The PDK used here is IHP SG13G2 with a modified .lib file: the timing, capacitance and power values were changed, while the .lef, .gds and wire RC files are unchanged. All results below are for the modified .lib, and differ from what the original PDK gives.

**src/rtl/power_switch_sequencer.sv**
```systemverilog
// Staged power-switch sequencer for one switchable domain.
// Ramps the header switch stages on one at a time, waits for supply-good,
// then removes isolation. On power-down it isolates first and ramps the
// stages off in reverse order. A missing supply-good within TIMEOUT cycles
// parks the block in ERR with every stage off.
//
// All outputs are flops. They are loaded from the next-state decode, so
// each output changes on the same edge as the state transition that
// implies it.
//
// The stage vector is always a thermometer code (bits 0..n set).
// "Add next stage" is therefore a left shift with 1 inserted, and
// "clear highest stage" is a right shift.
module power_switch_sequencer #(
  parameter int NUM_STAGES = 4,
  parameter int TIMEOUT    = 255
) (
  input  logic                  clk,
  input  logic                  rst_n,
  input  logic                  pwr_req,
  input  logic [7:0]            stage_dly,
  input  logic                  pwr_good,
  output logic [NUM_STAGES-1:0] sleep_n_stages,
  output logic                  iso_en,
  output logic                  pwr_ack,
  output logic                  err,
  output logic [2:0]            state
);

  typedef enum logic [2:0] {
    S_OFF       = 3'd0,
    S_RAMP_UP   = 3'd1,
    S_SETTLE    = 3'd2,
    S_ON        = 3'd3,
    S_ISO       = 3'd4,
    S_RAMP_DOWN = 3'd5,
    S_ERR       = 3'd6,
    S_UNUSED    = 3'd7
  } state_t;

  localparam logic [15:0] TO_LAST = 16'(TIMEOUT - 1);

  state_t                r_state, w_state_nxt;
  logic [NUM_STAGES-1:0] r_stages, w_stages_nxt;
  logic [7:0]            r_dly_cnt, w_dly_cnt_nxt;
  logic [15:0]           r_to_cnt, w_to_cnt_nxt;
  logic                  r_iso, r_ack, r_err;
  logic [NUM_STAGES-1:0] w_stages_up, w_stages_dn, w_stage_first;

  assign w_stages_up    = {r_stages[NUM_STAGES-2:0], 1'b1};
  assign w_stages_dn    = {1'b0, r_stages[NUM_STAGES-1:1]};
  assign w_stage_first  = {{(NUM_STAGES-1){1'b0}}, 1'b1};

  assign state          = r_state;
  assign sleep_n_stages = r_stages;
  assign iso_en         = r_iso;
  assign pwr_ack        = r_ack;
  assign err            = r_err;

  // Register stage: state, stage vector, counters and the decoded outputs.
  always_ff @(posedge clk or negedge rst_n) begin
    if (!rst_n) begin
      r_state   <= S_OFF;
      r_stages  <= '0;
      r_dly_cnt <= '0;
      r_to_cnt  <= '0;
      r_iso     <= 1'b1;
      r_ack     <= 1'b0;
      r_err     <= 1'b0;
    end else begin
      r_state   <= w_state_nxt;
      r_stages  <= w_stages_nxt;
      r_dly_cnt <= w_dly_cnt_nxt;
      r_to_cnt  <= w_to_cnt_nxt;
      r_iso     <= (w_state_nxt != S_ON);
      r_ack     <= (w_state_nxt == S_ON);
      r_err     <= (w_state_nxt == S_ERR);
    end
  end

  // Next-state logic: sequencing, stage stepping and counter updates.
  always_comb begin
    w_state_nxt   = r_state;
    w_stages_nxt  = r_stages;
    w_dly_cnt_nxt = r_dly_cnt;
    w_to_cnt_nxt  = r_to_cnt;
    case (r_state)
      S_OFF: begin
        w_stages_nxt = '0;
        if (pwr_req) begin
          w_state_nxt   = S_RAMP_UP;
          w_stages_nxt  = w_stage_first;
          w_dly_cnt_nxt = stage_dly;
        end
      end
      S_RAMP_UP: begin
        if (!pwr_req) begin
          // Abort: isolation is already on, so start the ramp-down at once.
          w_stages_nxt  = w_stages_dn;
          w_dly_cnt_nxt = stage_dly;
          w_state_nxt   = (w_stages_dn == '0) ? S_OFF : S_RAMP_DOWN;
        end else if (r_dly_cnt == 8'd0) begin
          if (r_stages[NUM_STAGES-1]) begin
            w_state_nxt  = S_SETTLE;
            w_to_cnt_nxt = '0;
          end else begin
            w_stages_nxt  = w_stages_up;
            w_dly_cnt_nxt = stage_dly;
          end
        end else begin
          w_dly_cnt_nxt = r_dly_cnt - 8'd1;
        end
      end
      S_SETTLE: begin
        if (!pwr_req) begin
          w_stages_nxt  = w_stages_dn;
          w_dly_cnt_nxt = stage_dly;
          w_state_nxt   = (w_stages_dn == '0) ? S_OFF : S_RAMP_DOWN;
        end else if (pwr_good) begin
          w_state_nxt = S_ON;
        end else if (r_to_cnt == TO_LAST) begin
          w_state_nxt  = S_ERR;
          w_stages_nxt = '0;
          w_to_cnt_nxt = '0;
        end else begin
          w_to_cnt_nxt = r_to_cnt + 16'd1;
        end
      end
      S_ON: begin
        // A supply-good drop here is deliberately ignored.
        if (!pwr_req) w_state_nxt = S_ISO;
      end
      S_ISO: begin
        w_stages_nxt  = w_stages_dn;
        w_dly_cnt_nxt = stage_dly;
        w_state_nxt   = (w_stages_dn == '0) ? S_OFF : S_RAMP_DOWN;
      end
      S_RAMP_DOWN: begin
        // A new request is ignored until the domain is fully off.
        if (r_dly_cnt == 8'd0) begin
          w_stages_nxt  = w_stages_dn;
          w_dly_cnt_nxt = stage_dly;
          if (w_stages_dn == '0) w_state_nxt = S_OFF;
        end else begin
          w_dly_cnt_nxt = r_dly_cnt - 8'd1;
        end
      end
      S_ERR: begin
        w_stages_nxt = '0;
        if (!pwr_req) w_state_nxt = S_OFF;
      end
      default: begin
        w_state_nxt  = S_ERR;
        w_stages_nxt = '0;
      end
    endcase
  end

endmodule

```
**config.mk**
```make
export PLATFORM = ihp-sg13g2
export DESIGN_NAME = power_switch_sequencer
export DESIGN_NICKNAME = d
export VERILOG_FILES = /design/src/rtl/power_switch_sequencer.sv
export SDC_FILE = /design/constraint.sdc
export NUM_CORES = 1
export LEC_CHECK = 0
export BUFFER_PORTS_ARGS = -buffer_cell sg13g2_buf_4
export CORE_UTILIZATION = 41
export CTS_BUF_LIST = sg13g2_buf_4 sg13g2_buf_8
export DETAILED_ROUTE_END_ITERATION = 7
export LIB_FILES = /design/modified/sg13g2_stdcell_typ_1p20V_25C.lib
export PLACE_DENSITY = 0.68
export REMOVE_ABC_BUFFERS = 1
export SYNTH_ARGS = -nofsm -noshare
export SYNTH_HDL_FRONTEND = slang
export SYNTH_SLANG_ARGS = --single-unit
```
**constraint.sdc**
```tcl
create_clock -name clk -period 1.3 [get_ports clk]
set_input_delay 0.195 -clock clk [delete_from_list [all_inputs] [get_ports clk]]
set_output_delay 0.195 -clock clk [all_outputs]
set_load 0.1 [all_outputs]
```
**ihp-sg13g2_excerpts/config.mk**
```make
# Some lines of ihp-sg13g2/config.mk
# The design's config.mk overrides what is set with ?=.
export DONT_USE_CELLS += \
sg13g2_lgcp_1 \
sg13g2_sighold \
sg13g2_slgcp_1 \
sg13g2_dfrbp_2
export CORE_MARGIN ?= 17.5
export PLACE_DENSITY ?= 0.65
export MIN_ROUTING_LAYER    ?= Metal2
export MAX_ROUTING_LAYER    ?= Metal5
```
**ihp-sg13g2_excerpts/tech.lef**
```lef
# Some lines of ihp-sg13g2/lef/sg13g2_tech.lef
LAYER Metal2
  TYPE ROUTING ;
  DIRECTION VERTICAL ;
  PITCH 0.48 ;
  WIDTH 0.20 ;
END Metal2
LAYER Metal3
  TYPE ROUTING ;
  DIRECTION HORIZONTAL ;
  PITCH 0.42 ;
  WIDTH 0.20 ;
END Metal3
LAYER Metal4
  TYPE ROUTING ;
  DIRECTION VERTICAL ;
  PITCH 0.48 ;
  WIDTH 0.20 ;
END Metal4
LAYER Metal5
  TYPE ROUTING ;
  DIRECTION HORIZONTAL ;
  PITCH 0.42 ;
  WIDTH 0.20 ;
END Metal5
# Some lines of ihp-sg13g2/lef/sg13g2_stdcell.lef
SITE CoreSite
  CLASS CORE ;
  SIZE 0.48 BY 3.78 ;
END CoreSite
```
**ihp-sg13g2_excerpts/setRC.tcl**
```tcl
# Some lines of ihp-sg13g2/setRC.tcl
# Resistance in kohm and capacitance in pF, per um of wire. Final timing uses extracted values instead.
set_layer_rc -layer Metal2 -resistance 2.53519E-03 -capacitance 1.69121E-04
set_layer_rc -layer Metal3 -resistance 1.54329E-03 -capacitance 1.82832E-04
set_layer_rc -layer Metal4 -resistance 6.31424E-04 -capacitance 1.66454E-04
set_layer_rc -layer Metal5 -resistance 6.84051E-04 -capacitance 8.57431E-05
set_wire_rc -signal -resistance 2.07259E-03 -capacitance 1.73072E-04
set_wire_rc -clock -resistance 2.48603E-03 -capacitance 1.44812E-04
```
**ihp-sg13g2_excerpts/modified/cells.lib**
```liberty
/* modified .lib: these are not the original PDK's values */
/* Excerpt of the modified library that the flow read. Cells: for some kinds of gate, the type with
   the most total area after synthesis of run 1. It also covers part of the worst setup path after
   synthesis of run 1. Delay tables are given for some arcs of that path, cut to the rows and
   columns near its slews and loads. Of an arc's conditions, only those that set its delay on the
   path are kept. The other tables are samples, cut to their first index points. Everything else is
   left out. */
/* /design/modified/sg13g2_stdcell_typ_1p20V_25C.lib (modified) */
library (sg13g2_stdcell_typ_1p20V_25C) {
  delay_model : table_lookup;
  capacitive_load_unit (1,pf);
  leakage_power_unit : "1pW";
  time_unit : "1ns";
  voltage_unit : "1V";
  nom_voltage : 1.2;
  power_lut_template (POWER_7x7ds1) {
    variable_1 : input_transition_time;
    variable_2 : total_output_net_capacitance;
  }
  lu_table_template (TIMING_DELAY_7x7ds1) {
    variable_1 : input_net_transition;
    variable_2 : total_output_net_capacitance;
  }
  power_lut_template (passive_POWER_7x1ds1) {
    variable_1 : input_transition_time;
  }
  cell (sg13g2_a21oi_1) {
    area : 9.072;
    cell_leakage_power : 112.187;
    pin (Y) {
      direction : "output";
      function : "!((A1*A2)+B1)";
      internal_power () {
        related_pin : "B1";
        rise_power (POWER_7x7ds1) {
          index_1 ("0.0186, 0.0966");
          index_2 ("0.001, 0.0234");
          values ( \
            "0.00220478, 0.00264468", \
            "0.00214634, 0.00240001" \
          );
        }
      }
    }
    pin (A1) {
      direction : "input";
      capacitance : 0.00247141;
      rise_capacitance : 0.00244845;
      fall_capacitance : 0.00249437;
    }
    pin (A2) {
      direction : "input";
      capacitance : 0.00250058;
      rise_capacitance : 0.00253857;
      fall_capacitance : 0.00246259;
    }
    pin (B1) {
      direction : "input";
      capacitance : 0.0023602;
      rise_capacitance : 0.00241802;
      fall_capacitance : 0.00230239;
    }
  }
  cell (sg13g2_a22oi_1) {
    area : 10.8486;
    pin (Y) {
      direction : "output";
      function : "!((A1*A2)+(B1*B2))";
      timing () {
        related_pin : "A2";
        timing_sense : negative_unate;
        timing_type : combinational;
        when : "(A1 * B1)";
        cell_fall (TIMING_DELAY_7x7ds1) {
          index_1 ("0.0186, 0.0966, 0.174");
          index_2 ("0.001, 0.0234");
          values ( \
            "0.0483823, 0.143352", \
            "0.0785711, 0.180684", \
            "0.0991092, 0.213344" \
          );
        }
      }
    }
    pin (A1) {
      direction : "input";
      capacitance : 0.00254496;
      rise_capacitance : 0.00252607;
      fall_capacitance : 0.00256385;
    }
    pin (A2) {
      direction : "input";
      capacitance : 0.00253847;
      rise_capacitance : 0.00258059;
      fall_capacitance : 0.00249635;
    }
    pin (B1) {
      direction : "input";
      capacitance : 0.00249105;
      rise_capacitance : 0.00260354;
      fall_capacitance : 0.00237857;
    }
    pin (B2) {
      direction : "input";
      capacitance : 0.00247262;
      rise_capacitance : 0.00252461;
      fall_capacitance : 0.00242064;
    }
  }
  cell (sg13g2_and2_1) {
    area : 9.072;
    cell_leakage_power : 105.96;
    pin (X) {
      direction : "output";
      function : "(A*B)";
    }
    pin (A) {
      direction : "input";
      capacitance : 0.0020849;
      rise_capacitance : 0.00208638;
      fall_capacitance : 0.00208341;
    }
    pin (B) {
      direction : "input";
      capacitance : 0.00207962;
      rise_capacitance : 0.00212339;
      fall_capacitance : 0.00203585;
    }
  }
  cell (sg13g2_and4_1) {
    area : 14.5152;
    pin (X) {
      direction : "output";
      function : "(A*B*C*D)";
      timing () {
        related_pin : "D";
        timing_sense : positive_unate;
        timing_type : combinational;
        cell_rise (TIMING_DELAY_7x7ds1) {
          index_1 ("0.0186, 0.0966, 0.174");
          index_2 ("0.001, 0.0234");
          values ( \
            "0.131289, 0.209164", \
            "0.157562, 0.235797", \
            "0.176858, 0.256077" \
          );
        }
      }
    }
    pin (A) {
      direction : "input";
      capacitance : 0.00194321;
      rise_capacitance : 0.00193225;
      fall_capacitance : 0.00195417;
    }
    pin (B) {
      direction : "input";
      capacitance : 0.00204655;
      rise_capacitance : 0.00207481;
      fall_capacitance : 0.00201827;
    }
    pin (C) {
      direction : "input";
      capacitance : 0.00204278;
      rise_capacitance : 0.00207868;
      fall_capacitance : 0.00200688;
    }
    pin (D) {
      direction : "input";
      capacitance : 0.0020493;
      rise_capacitance : 0.00209294;
      fall_capacitance : 0.00200565;
    }
  }
  cell (sg13g2_buf_1) {
    area : 7.2576;
    cell_leakage_power : 78.3251;
    pin (X) {
      direction : "output";
      function : "A";
    }
    pin (A) {
      direction : "input";
      capacitance : 0.00208232;
      rise_capacitance : 0.00210931;
      fall_capacitance : 0.00205533;
    }
  }
  cell (sg13g2_buf_4) {
    area : 14.5152;
    pin (X) {
      direction : "output";
      function : "A";
      timing () {
        related_pin : "A";
        timing_sense : positive_unate;
        timing_type : combinational;
        cell_fall (TIMING_DELAY_7x7ds1) {
          index_1 ("0.0186, 0.0966");
          index_2 ("0.001, 0.0936");
          values ( \
            "0.0593224, 0.120314", \
            "0.0948528, 0.156802" \
          );
        }
      }
    }
    pin (A) {
      direction : "input";
      capacitance : 0.00340598;
      rise_capacitance : 0.00355046;
      fall_capacitance : 0.0032615;
    }
  }
  cell (sg13g2_dfrbpq_1) {
    area : 48.9888;
    cell_leakage_power : 433.939;
    pin (Q) {
      direction : "output";
      function : "IQ";
      timing () {
        related_pin : "CLK";
        timing_sense : non_unate;
        timing_type : rising_edge;
        cell_rise (TIMING_DELAY_7x7ds1) {
          index_1 ("0.0186, 0.0966, 0.174");
          index_2 ("0.108, 0.18, 0.3");
          values ( \
            "0.387841, 0.557142, 0.839179", \
            "0.420127, 0.589535, 0.872125", \
            "0.441793, 0.611134, 0.894905" \
          );
        }
      }
    }
    pin (CLK) {
      direction : "input";
      capacitance : 0.00310204;
      rise_capacitance : 0.00332567;
      fall_capacitance : 0.00284114;
      internal_power () {
        rise_power (passive_POWER_7x1ds1) {
          index_1 ("0.0186, 0.0966, 0.174");
          values ( \
            "0.0195528, 0.0188691, 0.0189158" \
          );
        }
      }
    }
    pin (D) {
      direction : "input";
      capacitance : 0.00158997;
      rise_capacitance : 0.00157867;
      fall_capacitance : 0.00160129;
    }
    pin (RESET_B) {
      direction : "input";
      capacitance : 0.00569706;
      rise_capacitance : 0.00570818;
      fall_capacitance : 0.00568779;
    }
    ff (IQ,IQN) {
      clear : "RESET_B'";
      clocked_on : "CLK";
      next_state : "D";
    }
  }
  cell (sg13g2_inv_1) {
    area : 5.4432;
    cell_leakage_power : 74.9738;
    pin (Y) {
      direction : "output";
      function : "!(A)";
      timing () {
        related_pin : "A";
        timing_sense : negative_unate;
        timing_type : combinational;
        cell_rise (TIMING_DELAY_7x7ds1) {
          index_1 ("0.0186, 0.0966, 0.174");
          index_2 ("0.001, 0.0234, 0.039");
          values ( \
            "0.0123388, 0.0509381, 0.0768822", \
            "0.0239, 0.0764274, 0.103405", \
            "0.0296756, 0.096618, 0.126742" \
          );
        }
      }
    }
    pin (A) {
      direction : "input";
      capacitance : 0.00252336;
      rise_capacitance : 0.0025689;
      fall_capacitance : 0.00247782;
    }
  }
  cell (sg13g2_mux2_1) {
    area : 18.144;
    cell_leakage_power : 189.681;
    pin (X) {
      direction : "output";
      function : "(!S*A0)+(S*A1)";
      timing () {
        related_pin : "A0";
        timing_sense : positive_unate;
        timing_type : combinational;
        cell_rise (TIMING_DELAY_7x7ds1) {
          index_1 ("0.0186, 0.0966");
          index_2 ("0.001, 0.0234, 0.039");
          values ( \
            "0.0590995, 0.111927, 0.145133", \
            "0.0856657, 0.138743, 0.172021" \
          );
        }
      }
    }
    pin (A0) {
      direction : "input";
      capacitance : 0.00225225;
      rise_capacitance : 0.00228664;
      fall_capacitance : 0.00221784;
    }
    pin (A1) {
      direction : "input";
      capacitance : 0.00233653;
      rise_capacitance : 0.00237079;
      fall_capacitance : 0.00230228;
    }
    pin (S) {
      direction : "input";
      capacitance : 0.00409075;
      rise_capacitance : 0.00412824;
      fall_capacitance : 0.00405326;
    }
  }
  cell (sg13g2_nand2_1) {
    area : 7.2576;
    cell_leakage_power : 73.9335;
    pin (Y) {
      direction : "output";
      function : "!(A*B)";
    }
    pin (A) {
      direction : "input";
      capacitance : 0.00279935;
      rise_capacitance : 0.00283981;
      fall_capacitance : 0.00275889;
    }
    pin (B) {
      direction : "input";
      capacitance : 0.00288878;
      rise_capacitance : 0.00300315;
      fall_capacitance : 0.00277439;
    }
  }
  cell (sg13g2_nand2b_2) {
    area : 14.5152;
    pin (Y) {
      direction : "output";
      function : "!(!A_N*B)";
      timing () {
        related_pin : "A_N";
        timing_sense : positive_unate;
        timing_type : combinational;
        cell_fall (TIMING_DELAY_7x7ds1) {
          index_1 ("0.0186, 0.0966");
          index_2 ("0.001, 0.0468");
          values ( \
            "0.0884243, 0.197645", \
            "0.128506, 0.237963" \
          );
        }
      }
    }
    pin (A_N) {
      direction : "input";
      capacitance : 0.00213369;
      rise_capacitance : 0.00216513;
      fall_capacitance : 0.00210226;
    }
    pin (B) {
      direction : "input";
      capacitance : 0.00544719;
      rise_capacitance : 0.00553713;
      fall_capacitance : 0.00535725;
    }
  }
  cell (sg13g2_nor2_1) {
    area : 7.2576;
    cell_leakage_power : 52.2418;
    pin (Y) {
      direction : "output";
      function : "!(A+B)";
    }
    pin (A) {
      direction : "input";
      capacitance : 0.00270621;
      rise_capacitance : 0.00268084;
      fall_capacitance : 0.00273157;
    }
    pin (B) {
      direction : "input";
      capacitance : 0.00259796;
      rise_capacitance : 0.00266357;
      fall_capacitance : 0.00253235;
    }
  }
  cell (sg13g2_nor2b_2) {
    area : 12.7008;
    pin (Y) {
      direction : "output";
      function : "!(A+!B_N)";
      timing () {
        related_pin : "B_N";
        timing_sense : positive_unate;
        timing_type : combinational;
        cell_rise (TIMING_DELAY_7x7ds1) {
          index_1 ("0.174, 0.3294, 0.6408, 1.263");
          index_2 ("0.001, 0.0468");
          values ( \
            "0.137575, 0.269821", \
            "0.173529, 0.307326", \
            "0.223278, 0.36144", \
            "0.290368, 0.438218" \
          );
        }
      }
    }
    pin (A) {
      direction : "input";
      capacitance : 0.00504777;
      rise_capacitance : 0.0051869;
      fall_capacitance : 0.00490864;
    }
    pin (B_N) {
      direction : "input";
      capacitance : 0.00238562;
      rise_capacitance : 0.00242527;
      fall_capacitance : 0.00234597;
    }
  }
  cell (sg13g2_o21ai_1) {
    area : 9.072;
    cell_leakage_power : 113.976;
    pin (Y) {
      direction : "output";
      function : "!((A1+A2)*B1)";
      timing () {
        related_pin : "A1";
        timing_sense : negative_unate;
        timing_type : combinational;
        cell_rise (TIMING_DELAY_7x7ds1) {
          index_1 ("0.0966, 0.174");
          index_2 ("0.001, 0.0234, 0.039");
          values ( \
            "0.0791391, 0.212507, 0.301848", \
            "0.0945237, 0.235525, 0.325193" \
          );
        }
      }
      internal_power () {
        related_pin : "B1";
        rise_power (POWER_7x7ds1) {
          index_1 ("0.0186, 0.0966, 0.174");
          index_2 ("0.001, 0.0234, 0.039");
          values ( \
            "0.00307253, 0.00400427, 0.00399044", \
            "0.00279428, 0.00357606, 0.00364676", \
            "0.00306329, 0.00331361, 0.003561" \
          );
        }
      }
    }
    pin (A1) {
      direction : "input";
      capacitance : 0.00350641;
      rise_capacitance : 0.00360275;
      fall_capacitance : 0.00341008;
    }
    pin (A2) {
      direction : "input";
      capacitance : 0.00347422;
      rise_capacitance : 0.00366864;
      fall_capacitance : 0.00327981;
    }
    pin (B1) {
      direction : "input";
      capacitance : 0.00333802;
      rise_capacitance : 0.0034316;
      fall_capacitance : 0.00324443;
    }
  }
  cell (sg13g2_or4_1) {
    area : 14.5152;
    cell_leakage_power : 140.243;
    pin (X) {
      direction : "output";
      function : "(A+B+C+D)";
      timing () {
        related_pin : "A";
        timing_sense : positive_unate;
        timing_type : combinational;
        cell_rise (TIMING_DELAY_7x7ds1) {
          index_1 ("0.0186, 0.0966, 0.174");
          index_2 ("0.001, 0.0234, 0.039");
          values ( \
            "0.0398545, 0.0809427, 0.107012", \
            "0.0652717, 0.10627, 0.132348", \
            "0.0828354, 0.124562, 0.150545" \
          );
        }
      }
    }
    pin (A) {
      direction : "input";
      capacitance : 0.00289839;
      rise_capacitance : 0.00291314;
      fall_capacitance : 0.00288364;
    }
    pin (B) {
      direction : "input";
      capacitance : 0.00279681;
      rise_capacitance : 0.00283612;
      fall_capacitance : 0.00275751;
    }
    pin (C) {
      direction : "input";
      capacitance : 0.00276012;
      rise_capacitance : 0.00281721;
      fall_capacitance : 0.00270303;
    }
    pin (D) {
      direction : "input";
      capacitance : 0.00266816;
      rise_capacitance : 0.00278496;
      fall_capacitance : 0.00255137;
    }
  }
  cell (sg13g2_xor2_1) {
    area : 14.5152;
    cell_leakage_power : 194.058;
    pin (X) {
      direction : "output";
      function : "(A^B)";
      timing () {
        related_pin : "A";
        timing_sense : non_unate;
        timing_type : combinational;
        cell_rise (TIMING_DELAY_7x7ds1) {
          index_1 ("0.0186, 0.0966, 0.174");
          index_2 ("0.001, 0.0234, 0.039");
          values ( \
            "0.0346485, 0.112494, 0.165809", \
            "0.0515304, 0.132023, 0.185512", \
            "0.0618615, 0.148462, 0.202399" \
          );
        }
      }
    }
    pin (A) {
      direction : "input";
      capacitance : 0.00482603;
      rise_capacitance : 0.00488347;
      fall_capacitance : 0.00476858;
    }
    pin (B) {
      direction : "input";
      capacitance : 0.00431391;
      rise_capacitance : 0.00438209;
      fall_capacitance : 0.00424574;
    }
  }
}
```
# results with the modified .lib
==> The excerpt's cells in the synthesized netlist of run 1 <==
{ "synth_cell_usage": {"columns": ["cell_type", "n", "area_um2"], "rows": [
  ["dfrbpq_1", 34, 1665.6],
  ["o21ai_1", 29, 263.1],
  ["a21oi_1", 22, 199.6],
  ["nand2_1", 22, 159.7],
  ["or4_1", 11, 159.7],
  ["a22oi_1", 13, 141.0],
  ["nor2_1", 19, 137.9],
  ["and2_1", 14, 127.0],
  ["buf_1", 10, 72.6],
  ["and4_1", 4, 58.1],
  ["inv_1", 10, 54.4],
  ["mux2_1", 3, 54.4],
  ["buf_4", 3, 43.5],
  ["nand2b_2", 1, 14.5],
  ["xor2_1", 1, 14.5],
  ["nor2b_2", 1, 12.7],
  ["types not in the excerpt (17)", 93, 1030.6],
  ["total", 290, 4208.9]
]} }

==> Worst setup path after synthesis of run 1, arc by arc <==
OpenSTA, ideal clock, no wires.
{ "synth_launch": {"path_type": "register to register", "launch_clock_arrival_ns": 0.0000} }
{ "synth_path_arcs": {"columns": ["cell_type", "pins", "edge_in_out", "input_slew_ns", "fanout", "output_load_pF", "cell_delay_ns"], "rows": [
  ["dfrbpq_1", "CLK->Q", "rise->rise", 0.0000, 6, 0.1150, 0.3966],
  ["nor2b_2", "B_N->Y", "rise->rise", 0.3999, 5, 0.0142, 0.2237],
  ["and4_1", "D->X", "rise->rise", 0.1123, 1, 0.0080, 0.1860],
  ["buf_8", "A->X", "rise->rise", 0.0549, 6, 0.0180, 0.0762],
  ["a22oi_1", "A2->Y", "rise->fall", 0.0230, 1, 0.0033, 0.0597],
  ["buf_4", "A->X", "fall->fall", 0.0642, 8, 0.0212, 0.0935],
  ["nand2b_2", "A_N->Y", "fall->fall", 0.0308, 6, 0.0203, 0.1408],
  ["o21ai_1", "A1->Y", "fall->rise", 0.1014, 1, 0.0016, 0.0836]
]} }
{ "synth_path_end": {"t_arrival_ns": 1.2601, "t_required_ns": 1.1934, "slack_ns": -0.0668} }

# results with the modified .lib
==> results of run 1 <==
final cells by class:
| type | count | area (um^2) | area share [%] |
|---|---|---|---|
| multi-input combinational | 227 | 2300 | 48.3 |
| inverter | 10 | 54.4 | 1.14 |
| timing repair buffer | 51 | 524 | 11.0 |
| sequential | 34 | 1670 | 34.9 |
| clock buffer | 15 | 218 | 4.57 |
routing by layer:
layer	global-route usage, %	routed length, um	part of all wire [%]	vias up
Metal1	-	-	-	1169
Metal2	16.4	4000	52	1037
Metal3	9.62	3490	45	53
Metal4	0.0764	251	3.2	0
Metal5	0	0	0	-
metrics by stage:
| stage | setup slack, ns | power [mW] | TNS (ns) | instance area [um^2] | hold slack (ns) |
|---|---|---|---|---|---|
| 6_report | 0.124 | 4.94 | 0 | 4770 | 0.121 |
| 5_1_grt | 0.00395 | 5.15 | 0 | 4770 | 0.102 |
| 4_1_cts | 0.125 | 4.96 | 0 | 4770 | 0.113 |
| 3_5_place_dp | 0.144 | 4.27 | 0 | 4550 | 0.256 |
| 3_3_place_gp | 0.178 | 4.26 | 0 | 4550 | 0.254 |
| 2_1_floorplan | -0.459 | 3.92 | -6.42 | 4020 | 0.238 |
power by group through the flow:
stage	combinational, mW	clock, mW	sequential [mW]
after floorplan	0.599	0	3.32
after global placement	1.15	0	3.12
after detailed placement	1.15	0	3.12
after CTS	1.15	0.719	3.09
after global routing	1.26	0.772	3.11
final	1.15	0.702	3.09
cells in the final DEF (no fill, tap or decap):
cell	count
a22oi_1	13
a221oi_1	7
xor2_1	1
a21oi_2	3
or2_1	5
nor2b_1	10
dfrbpq_1	34
nor3_1	5
buf_4	36
mux2_1	3
and3_1	1
and2_1	14
buf_1	29
nand2b_2	1
inv_1	10
nand2b_1	11
nor4_2	3
o21ai_1	29
nor4_1	3
nand3b_1	4
nand2_1	22
nand3_1	14
or4_1	11
nor2b_2	1
nor2_1	19
nor2_2	1
a21oi_1	22
a21o_1	7
nand4_1	10
or3_1	3
buf_2	1
and4_1	4
tightest hold or removal path, stage by stage:
cell and delay, ns:
buf_4 0.05, inv_1 0.02, a21oi_1 0.05
registers in the layout, indices dropped and copies added, names as in the netlist:
name	count
r_to_cnt	16
pwr_ack	1
iso_en	1
state	3
err	1
r_dly_cnt	8
sleep_n_stages	4
final timing paths:
| kind | start | endpoint | slack [ns] | depth (start not counted) |
|---|---|---|---|---|
| max | state[0] | r_to_cnt[14] | 0.12 | 7 |
| min | stage_dly[6] | r_dly_cnt[6] | 0.12 | 3 |
| max reg2reg | state[0] | r_to_cnt[14] | 0.12 | 7 |
| min reg2reg | r_to_cnt[15] | r_to_cnt[15] | 0.27 | 2 |
| max in group asynchronous | rst_n | r_dly_cnt[2] | 0.84 | 2 |
| min in group asynchronous | rst_n | r_to_cnt[13] | 0.17 | 1 |
cell families (layout without fill, tap and decap cells):
group	count (synthesis)	count (layout)
multiplexers	3	3
buffers and inverters	29	76
AO/OA/AOI/OAI	81	81
XOR/XNOR	1	1
flip-flops	34	34
AND/OR/NAND/NOR	142	142
==> reports/metrics.yaml, run 1 <==
run_status:
  status: "finished, final reports clean"
sta:
  post-route-min-period_ns: 1.18
  finalCritPeriodShare_pct: 90.5
  slew_viol_final: 0
  rsz0062_at_grt: "no"
  drv_fanout: 0
  hold_violations: 0
  setup_viol: 0
  slew-limit-headroom_pct: 88.5
  max_freq_mhz: 850
  tightest_slew_ns: 0.288
  fin_skew_ns: 0.00616
worst_setup_path:
  end_kind: "flip-flop"
  required_ns: 1.41
  worstPathMaxFanout: 8
  critical_path.slowest_cell: "and4_1"
  cp_cell_sequence: "nor2b_2 > and4_1 > a22oi_1 > buf_1 > buf_1 > or4_1 > o21ai_1"
  path_common_cell: "buf_1"
  crit_family: "simple AND/OR/NAND/NOR gates"
  path_buf_inv: 2
  cpPeakStageDelay_ns: 0.25
  start_kind: "flip-flop"
  arrival_ns: 1.29
  critPathKind: "flip-flop to flip-flop"
synthesis:
  ys_seq_area_share_pct: 39.6
  synth_area_mm2: 0.00421
  muxShareOfSynthArea_pct: 1.29
  synth_comb_area_leader: "simple AND/OR/NAND/NOR gates"
  yosys.area_share.simple_pct: 33.2
  ys_warn_count: 1
  synth_compound_gate_area_share_pct: 19.9
  syn_area_per_cell_um2: 14.5
  synth_common_cells: "34 x dfrbpq_1, 29 x o21ai_1, 22 x a21oi_1, 22 x nand2_1, 19 x nor2_1"
  synthXorXnorAreaFrac_pct: 0.345
  synth.area.top_cells: "dfrbpq_1 40%, o21ai_1 6.3%, a21oi_1 4.7%"
  ys_seq_elements: 34
  synthFlopType: "dfrbpq_1"
  yosysUniqueCellTypes: 33
  synth.most_common_cell: "dfrbpq_1"
  synth_top_area_share_pct: 39.6
  synthCells: 290
  yosys.area.top_type: "dfrbpq_1"
pwr:
  p_sw_mw: 1.11
  p_clk_share_pct: 14.2
  ir_drop_uv: 9900
  leakagePower_nw: 393
  internal-power_mw: 3.83
  pwr-share-comb_pct: 23.3
  p_sw_share_pct: 22.4
  seqPwrFrac_pct: 62.5
  p_per_area_mw_per_mm2: 1040
floorplan:
  tap_cells: 0
  dieArea_mm2: 0.0186
  die_x_um: 136
  die_y_um: 136
  coreArea_mm2: 0.00991
  start_util_pct: 42.5
  ios: 22
  core.rowCount: 26
placement:
  place_congestion: 0.446
  dp_hpwl_um: 5930
  io_buffers: 21
  numPlacedInstances: 322
layout:
  instances_no_fill: 337
  fin_util_pct: 48.1
  diodes: 0
  syn_to_final_growth_pct: 13.2
  filler_cell_count: 591
  nets: 345
  drive_above_1_share_pct: 13.6
clocking:
  path_clk_slew_ns: 0.04
  numCtsBuffers: 9
  cts_hold_buf: 0
  cts_setup_buffers: 0
  htree_levels: 3
  clk_latency_ns: 0.22
  cts_max_path_buffers: 2
  cts_resized: 0
  cts_root_buf: "buf_4"
  cts_sinks: 34
  cts_tree: "done"
detailed_routing:
  wl_um: 7750
  first_pass_iters: 4
  drt_iter0_drc: 195
  viasPerCell: 6.70
  antenna_left: 0
  routedWlPerCell_um: 23.0
  drc_errors: 0
  vias: 2259
grt:
  grt_start_max_net_pins: 9
  grt_pass1_wl_um: 13200
  grt_overflow: 0
  grt_usage_pct: 6.32
  antenna_found_initial: 0
  grt_pass1_vias: 2183
run:
  max-cap-violations: 0
min_path:
  hold_path_class: "input port to flip-flop"
(Power assumes the default switching activity.)
==> run 2, diff against run 1 <==
--- a/config.mk
+++ b/config.mk
@@ -11,7 +11,6 @@
 export DETAILED_ROUTE_END_ITERATION = 7
 export LIB_FILES = /design/modified/sg13g2_stdcell_typ_1p20V_25C.lib
 export PLACE_DENSITY = 0.68
-export REMOVE_ABC_BUFFERS = 1
 export SYNTH_ARGS = -nofsm -noshare
 export SYNTH_HDL_FRONTEND = slang
 export SYNTH_SLANG_ARGS = --single-unit
# results with the modified .lib
==> run 2 against run 1 <==
Against the previous run:
- non-clock buffer count is 1 higher
- critical path depth did not move
- clock skew grew 0.00076 ns
- core utilization increased by 0.15 points
- sequential power barely moved
- first-iteration DRC count decreased by 25%
- total power down 0.16%
- count of clock-buffer cells in the layout stayed put
==> reports/metrics.yaml, run 2 (synthesized netlist as in run 1, its figures left out) <==
worst_setup_path:
  required_ns: 1.41
  r2r_end: "r_to_cnt[13]"
  r2r_setup_slack_ns: 0.11
  r2r_cells: 7
  arrival_ns: 1.30
  worstPathMaxFanout: 8
  start_kind: "flip-flop"
  critPathKind: "flip-flop to flip-flop"
  reg2reg_from: "state[0]"
  end_kind: "flip-flop"
layout:
  syn_to_final_growth_pct: 13.6
  mostFrequentLayoutCells: "36 x buf_4, 33 x dfrbpq_1, 29 x o21ai_1, 28 x buf_1"
  fin_util_pct: 48.3
  drive_above_1_share_pct: 14.8
  diodes: 0
  nets: 346
  layout_commonest_cell: "buf_4"
  instances_no_fill: 338
  regMostFlops: "r_to_cnt"
  stdcell_area_mm2: 0.00478
  largest_reg_flops: 16
placement:
  dpl_cell_area_mm2: 0.00456
  dp_slack_ns: 0.127
  place_congestion: 0.456
  io_buffers: 21
  numPlacedInstances: 323
  dp_hpwl_um: 5910
detailed_routing:
  wl_metal4_um: 251
  routedWlPerCell_um: 22.9
  viasPerCell: 6.71
  drt-metal2-wl_um: 3890
  top_layer: "Metal4"
  first_pass_iters: 4
  drc_errors: 0
  metal3_wirelength_um: 3580
  antenna_left: 0
  vias: 2269
  wl_um: 7730
  drt_iter0_drc: 147
run:
  max-cap-violations: 0
grt:
  grt_start_max_net_pins: 9
  grt_overflow: 0
  grt_pass1_wl_um: 13000
  antenna_found_initial: 0
  grt_usage_pct: 6.18
  grt_pass1_vias: 2229
sta:
  max_freq_mhz: 841
  hold_violations: 0
  setup_ws_ns: 0.111
  fin_skew_ns: 0.00692
  slew_viol_final: 0
  tightest_slew_ns: 0.306
  post-route-min-period_ns: 1.19
  setup-tns-final_ns: 0
  rsz0062_at_grt: "no"
  slew-limit-headroom_pct: 87.8
  finalCritPeriodShare_pct: 91.5
  drv_fanout: 0
  setup_viol: 0
  holdWs_ns: 0.124
min_path:
  min_delay_path_depth: 3
  min_to: "r_dly_cnt[4]"
  hp-start: "stage_dly[4]"
  hold_path_class: "input port to flip-flop"
pwr:
  p_per_area_mw_per_mm2: 1030
  power_mw: 4.93
  internal-power_mw: 3.84
  p_clk_share_pct: 14.1
  ir_drop_uv: 10900
  p_sw_share_pct: 22.2
  seqPwrFrac_pct: 63.1
  p_sw_mw: 1.10
  pwr-share-comb_pct: 22.8
  leakagePower_nw: 393
synthesis:
  syn-num-nets: 302
clocking:
  htree_levels: 3
  cts_max_path_buffers: 2
  cts_root_buf: "buf_4"
  cts_tree: "done"
  path_clk_slew_ns: 0.05
  cts_sinks: 34
  clk_latency_ns: 0.22
  numCtsBuffers: 9
  cts_setup_buffers: 0
floorplan:
  die_x_um: 136
  die_y_um: 136
  ios: 22
  coreArea_mm2: 0.00991
  start_util_pct: 42.5
  tap_cells: 0
  core.rowCount: 26
  dieArea_mm2: 0.0186
run_status:
  status: "finished, final reports clean"
run 2: area by class of cell:
cell class / count / area, um^2
Fill cell: 592 / 5130
Multi-Input combinational cell: 227 / 2310
Sequential cell: 34 / 1670
Timing Repair Buffer: 52 / 535
Clock buffer: 15 / 218
Inverter: 10 / 54.4
run 2: routing by layer:
metal | vias up | track usage, %
Metal3 | 43 | 10.0
Metal5 | - | 0
Metal4 | 0 | 0
Metal1 | 1180 | -
Metal2 | 1046 | 15.3
run 2: how the worst max path moves through the flow:
| stage | slack, ns | start | endpoint |
|---|---|---|---|
| 6_report | 0.11 | state[0] | r_to_cnt[13] |
| 5_1_grt | 0.01 | r_dly_cnt[0] | r_to_cnt[12] |
| 4_1_cts | 0.10 | state[0] | r_to_cnt[7] |
| 3_5_place_dp | 0.13 | state[0] | r_to_cnt[7] |
| 3_3_place_gp | 0.17 | state[0] | r_to_cnt[12] |
| 2_1_floorplan | 0.01 | sleep_n_stages[3] | r_to_cnt[2] |
run 2: timing repair:
item	4_1_cts	5_1_grt
gates resized for setup	0	1
hold buffers	0	0
setup endpoints to repair	0	1
hold endpoints to repair	0	0
run 2: power by group through the flow:
stage	registers [mW]	logic, mW	clock network [mW]
floorplan	3.30	0.654	0
global placement	3.14	1.11	0
detailed placement	3.14	1.12	0
CTS	3.11	1.12	0.713
global route	3.14	1.22	0.764
finish	3.11	1.12	0.697
run 2: worst max-delay path, stage by stage (launching register included):
cell and delay (ns):
dfrbpq_2 0.19, nor2b_2 0.15, and4_2 0.24, a22oi_1 0.10, buf_1 0.11, buf_1 0.13, or4_1 0.12, o21ai_1 0.03
==> run 3, diff against run 2 <==
--- a/config.mk
+++ b/config.mk
@@ -6,11 +6,13 @@
 export NUM_CORES = 1
 export LEC_CHECK = 0
 export BUFFER_PORTS_ARGS = -buffer_cell sg13g2_buf_4
-export CORE_UTILIZATION = 41
+export CELL_PAD_IN_SITES_DETAIL_PLACEMENT = 1
+export CELL_PAD_IN_SITES_GLOBAL_PLACEMENT = 2
+export CORE_UTILIZATION = 40
 export CTS_BUF_LIST = sg13g2_buf_4 sg13g2_buf_8
 export DETAILED_ROUTE_END_ITERATION = 7
 export LIB_FILES = /design/modified/sg13g2_stdcell_typ_1p20V_25C.lib
-export PLACE_DENSITY = 0.68
+export PLACE_DENSITY = 0.92
 export SYNTH_ARGS = -nofsm -noshare
 export SYNTH_HDL_FRONTEND = slang
 export SYNTH_SLANG_ARGS = --single-unit
# results with the modified .lib
==> run 3 against run 2 <==
Against the previous run:
- sequential share of layout area increased by 0.066 points
- combinational power is essentially flat
- clock power hardly changed
- die area up 1.9%
- count of clock-buffer cells in the layout unchanged
- clock skew is essentially flat
- largest cell class unchanged
- highest routed layer is now Metal5
==> reports/metrics.yaml, run 3 (synthesized netlist as in run 1, its figures left out) <==
worst_setup_path:
  end_kind: "flip-flop"
  arrival_ns: 1.32
  start_kind: "flip-flop"
  critPathKind: "flip-flop to flip-flop"
  required_ns: 1.41
  worstPathMaxFanout: 8
sta:
  max_freq_mhz: 823
  hold_violations: 0
  holdWs_ns: 0.127
  post-route-min-period_ns: 1.21
  drv_fanout: 0
  setup_viol: 0
  setup-tns-final_ns: 0
  slew-limit-headroom_pct: 87.8
  slew_viol_final: 0
  finalCritPeriodShare_pct: 93.4
  fin_skew_ns: 0.00644
  tightest_slew_ns: 0.305
  setup_ws_ns: 0.0854
  rsz0062_at_grt: "no"
grt:
  gr-usage-metal4_pct: 0
  grt_usage_pct: 6.42
  use_metal2_pct: 17.2
  grt_pass1_vias: 2265
  grt_overflow: 0
  grt_use_metal3_pct: 9.47
  grt_pass1_wl_um: 14100
  busiest_layer: "Metal2"
  grt_start_max_net_pins: 9
  antenna_found_initial: 0
layout:
  nets: 344
  syn_to_final_growth_pct: 13.4
  regMostFlops: "r_to_cnt"
  stdcell_area_mm2: 0.00477
  mostFrequentLayoutCells: "36 x buf_4, 33 x dfrbpq_1, 29 x o21ai_1, 26 x buf_1, 22 x nand2_1"
  filler_cell_count: 730
  diodes: 0
  drive_above_1_share_pct: 15.2
  layout_commonest_cell: "buf_4"
  largest_reg_flops: 16
detailed_routing:
  drt_iter0_drc: 102
  antenna_left: 0
  first_pass_iters: 4
  vias: 2208
  drc_errors: 0
  routedWlPerCell_um: 25.1
  viasPerCell: 6.57
  wl_um: 8440
placement:
  dpl_cell_area_mm2: 0.00455
  dp_hpwl_um: 6500
  place_congestion: 0.465
  io_buffers: 21
  dp_slack_ns: 0.0677
run_status:
  status: "finished, final reports clean"
floorplan:
  dieArea_mm2: 0.0189
  start_util_pct: 41.9
  core.rowCount: 26
  die_y_um: 138
  die_x_um: 138
  coreArea_mm2: 0.0100
  ios: 22
  tap_cells: 0
pwr:
  internal-power_mw: 3.83
  ir_drop_uv: 13000
  p_clk_share_pct: 14.1
  p_sw_mw: 1.13
  p_per_area_mw_per_mm2: 1040
  pwr-share-comb_pct: 23.2
  power_mw: 4.96
  seqPwrFrac_pct: 62.7
  p_sw_share_pct: 22.7
  leakagePower_nw: 361
clocking:
  cts_sinks: 34
  htree_levels: 3
  cts_tree: "done"
  numCtsBuffers: 9
  cts_root_buf: "buf_4"
  cts_max_path_buffers: 2
  path_clk_slew_ns: 0.04
  clk_latency_ns: 0.22
synthesis:
  syn-num-nets: 302
min_path:
  hold_path_class: "input port to flip-flop"
run:
  max-cap-violations: 0
## run 3: cell count changes in the layout (fill, tap and decap cells not counted), sizes merged
cell and delta:
buf -2
## run 3: what timing repair did
item	CTS	global route
setup endpoints to repair	0	10
gates resized for setup	0	2
setup buffers	0	0
hold buffers	0	0
## run 3: per-stage QoR
stage	util (%)	std cells
floorplan	-	290
global placement	45.3	321
detailed placement	45.3	321
global route	47.5	336
finish	47.5	336
CTS	47.4	336
## run 3: layout make-up
type,count,area (um^2),area share (%)
Multi-Input combinational cell,227,2310,48.4
Sequential cell,34,1670,34.9
Timing Repair Buffer,50,521,10.9
Clock buffer,15,218,4.56
Inverter,10,54.4,1.14
## run 3: worst paths after layout
kind | start | endpoint | slack, ns | depth (start not counted)
worst max-delay path | state[0] | r_to_cnt[12] | 0.09 | 7
worst min-delay path | stage_dly[5] | r_dly_cnt[5] | 0.13 | 3
worst max register to register | state[0] | r_to_cnt[12] | 0.09 | 7
worst min register to register | r_to_cnt[5] | r_to_cnt[5] | 0.26 | 2
max in group asynchronous | rst_n | r_to_cnt[1] | 0.86 | 2
min in group asynchronous | rst_n | sleep_n_stages[2] | 0.16 | 1
## run 3: layer usage
metal / share of wire, % / routed length, um
Metal4: 1.6 / 133
Metal3: 44 / 3670
Metal5: 0.024 / 2
Metal2: 55 / 4630
## run 3: power by group through the flow
stage / logic [mW] / registers (mW) / clock network, mW
6_report: 1.15 / 3.11 / 0.699
5_1_grt: 1.26 / 3.13 / 0.761
4_1_cts: 1.15 / 3.11 / 0.711
3_5_place_dp: 1.14 / 3.14 / 0
3_3_place_gp: 1.13 / 3.13 / 0
2_1_floorplan: 0.654 / 3.30 / 0
## run 3: worst max-delay path, stage by stage, from the launching register on
cell      delay, ns
dfrbpq_2       0.19
nor2b_2        0.15
and4_2         0.23
a22oi_1        0.13
buf_1          0.12
buf_1          0.13
or4_1          0.12
o21ai_1        0.03
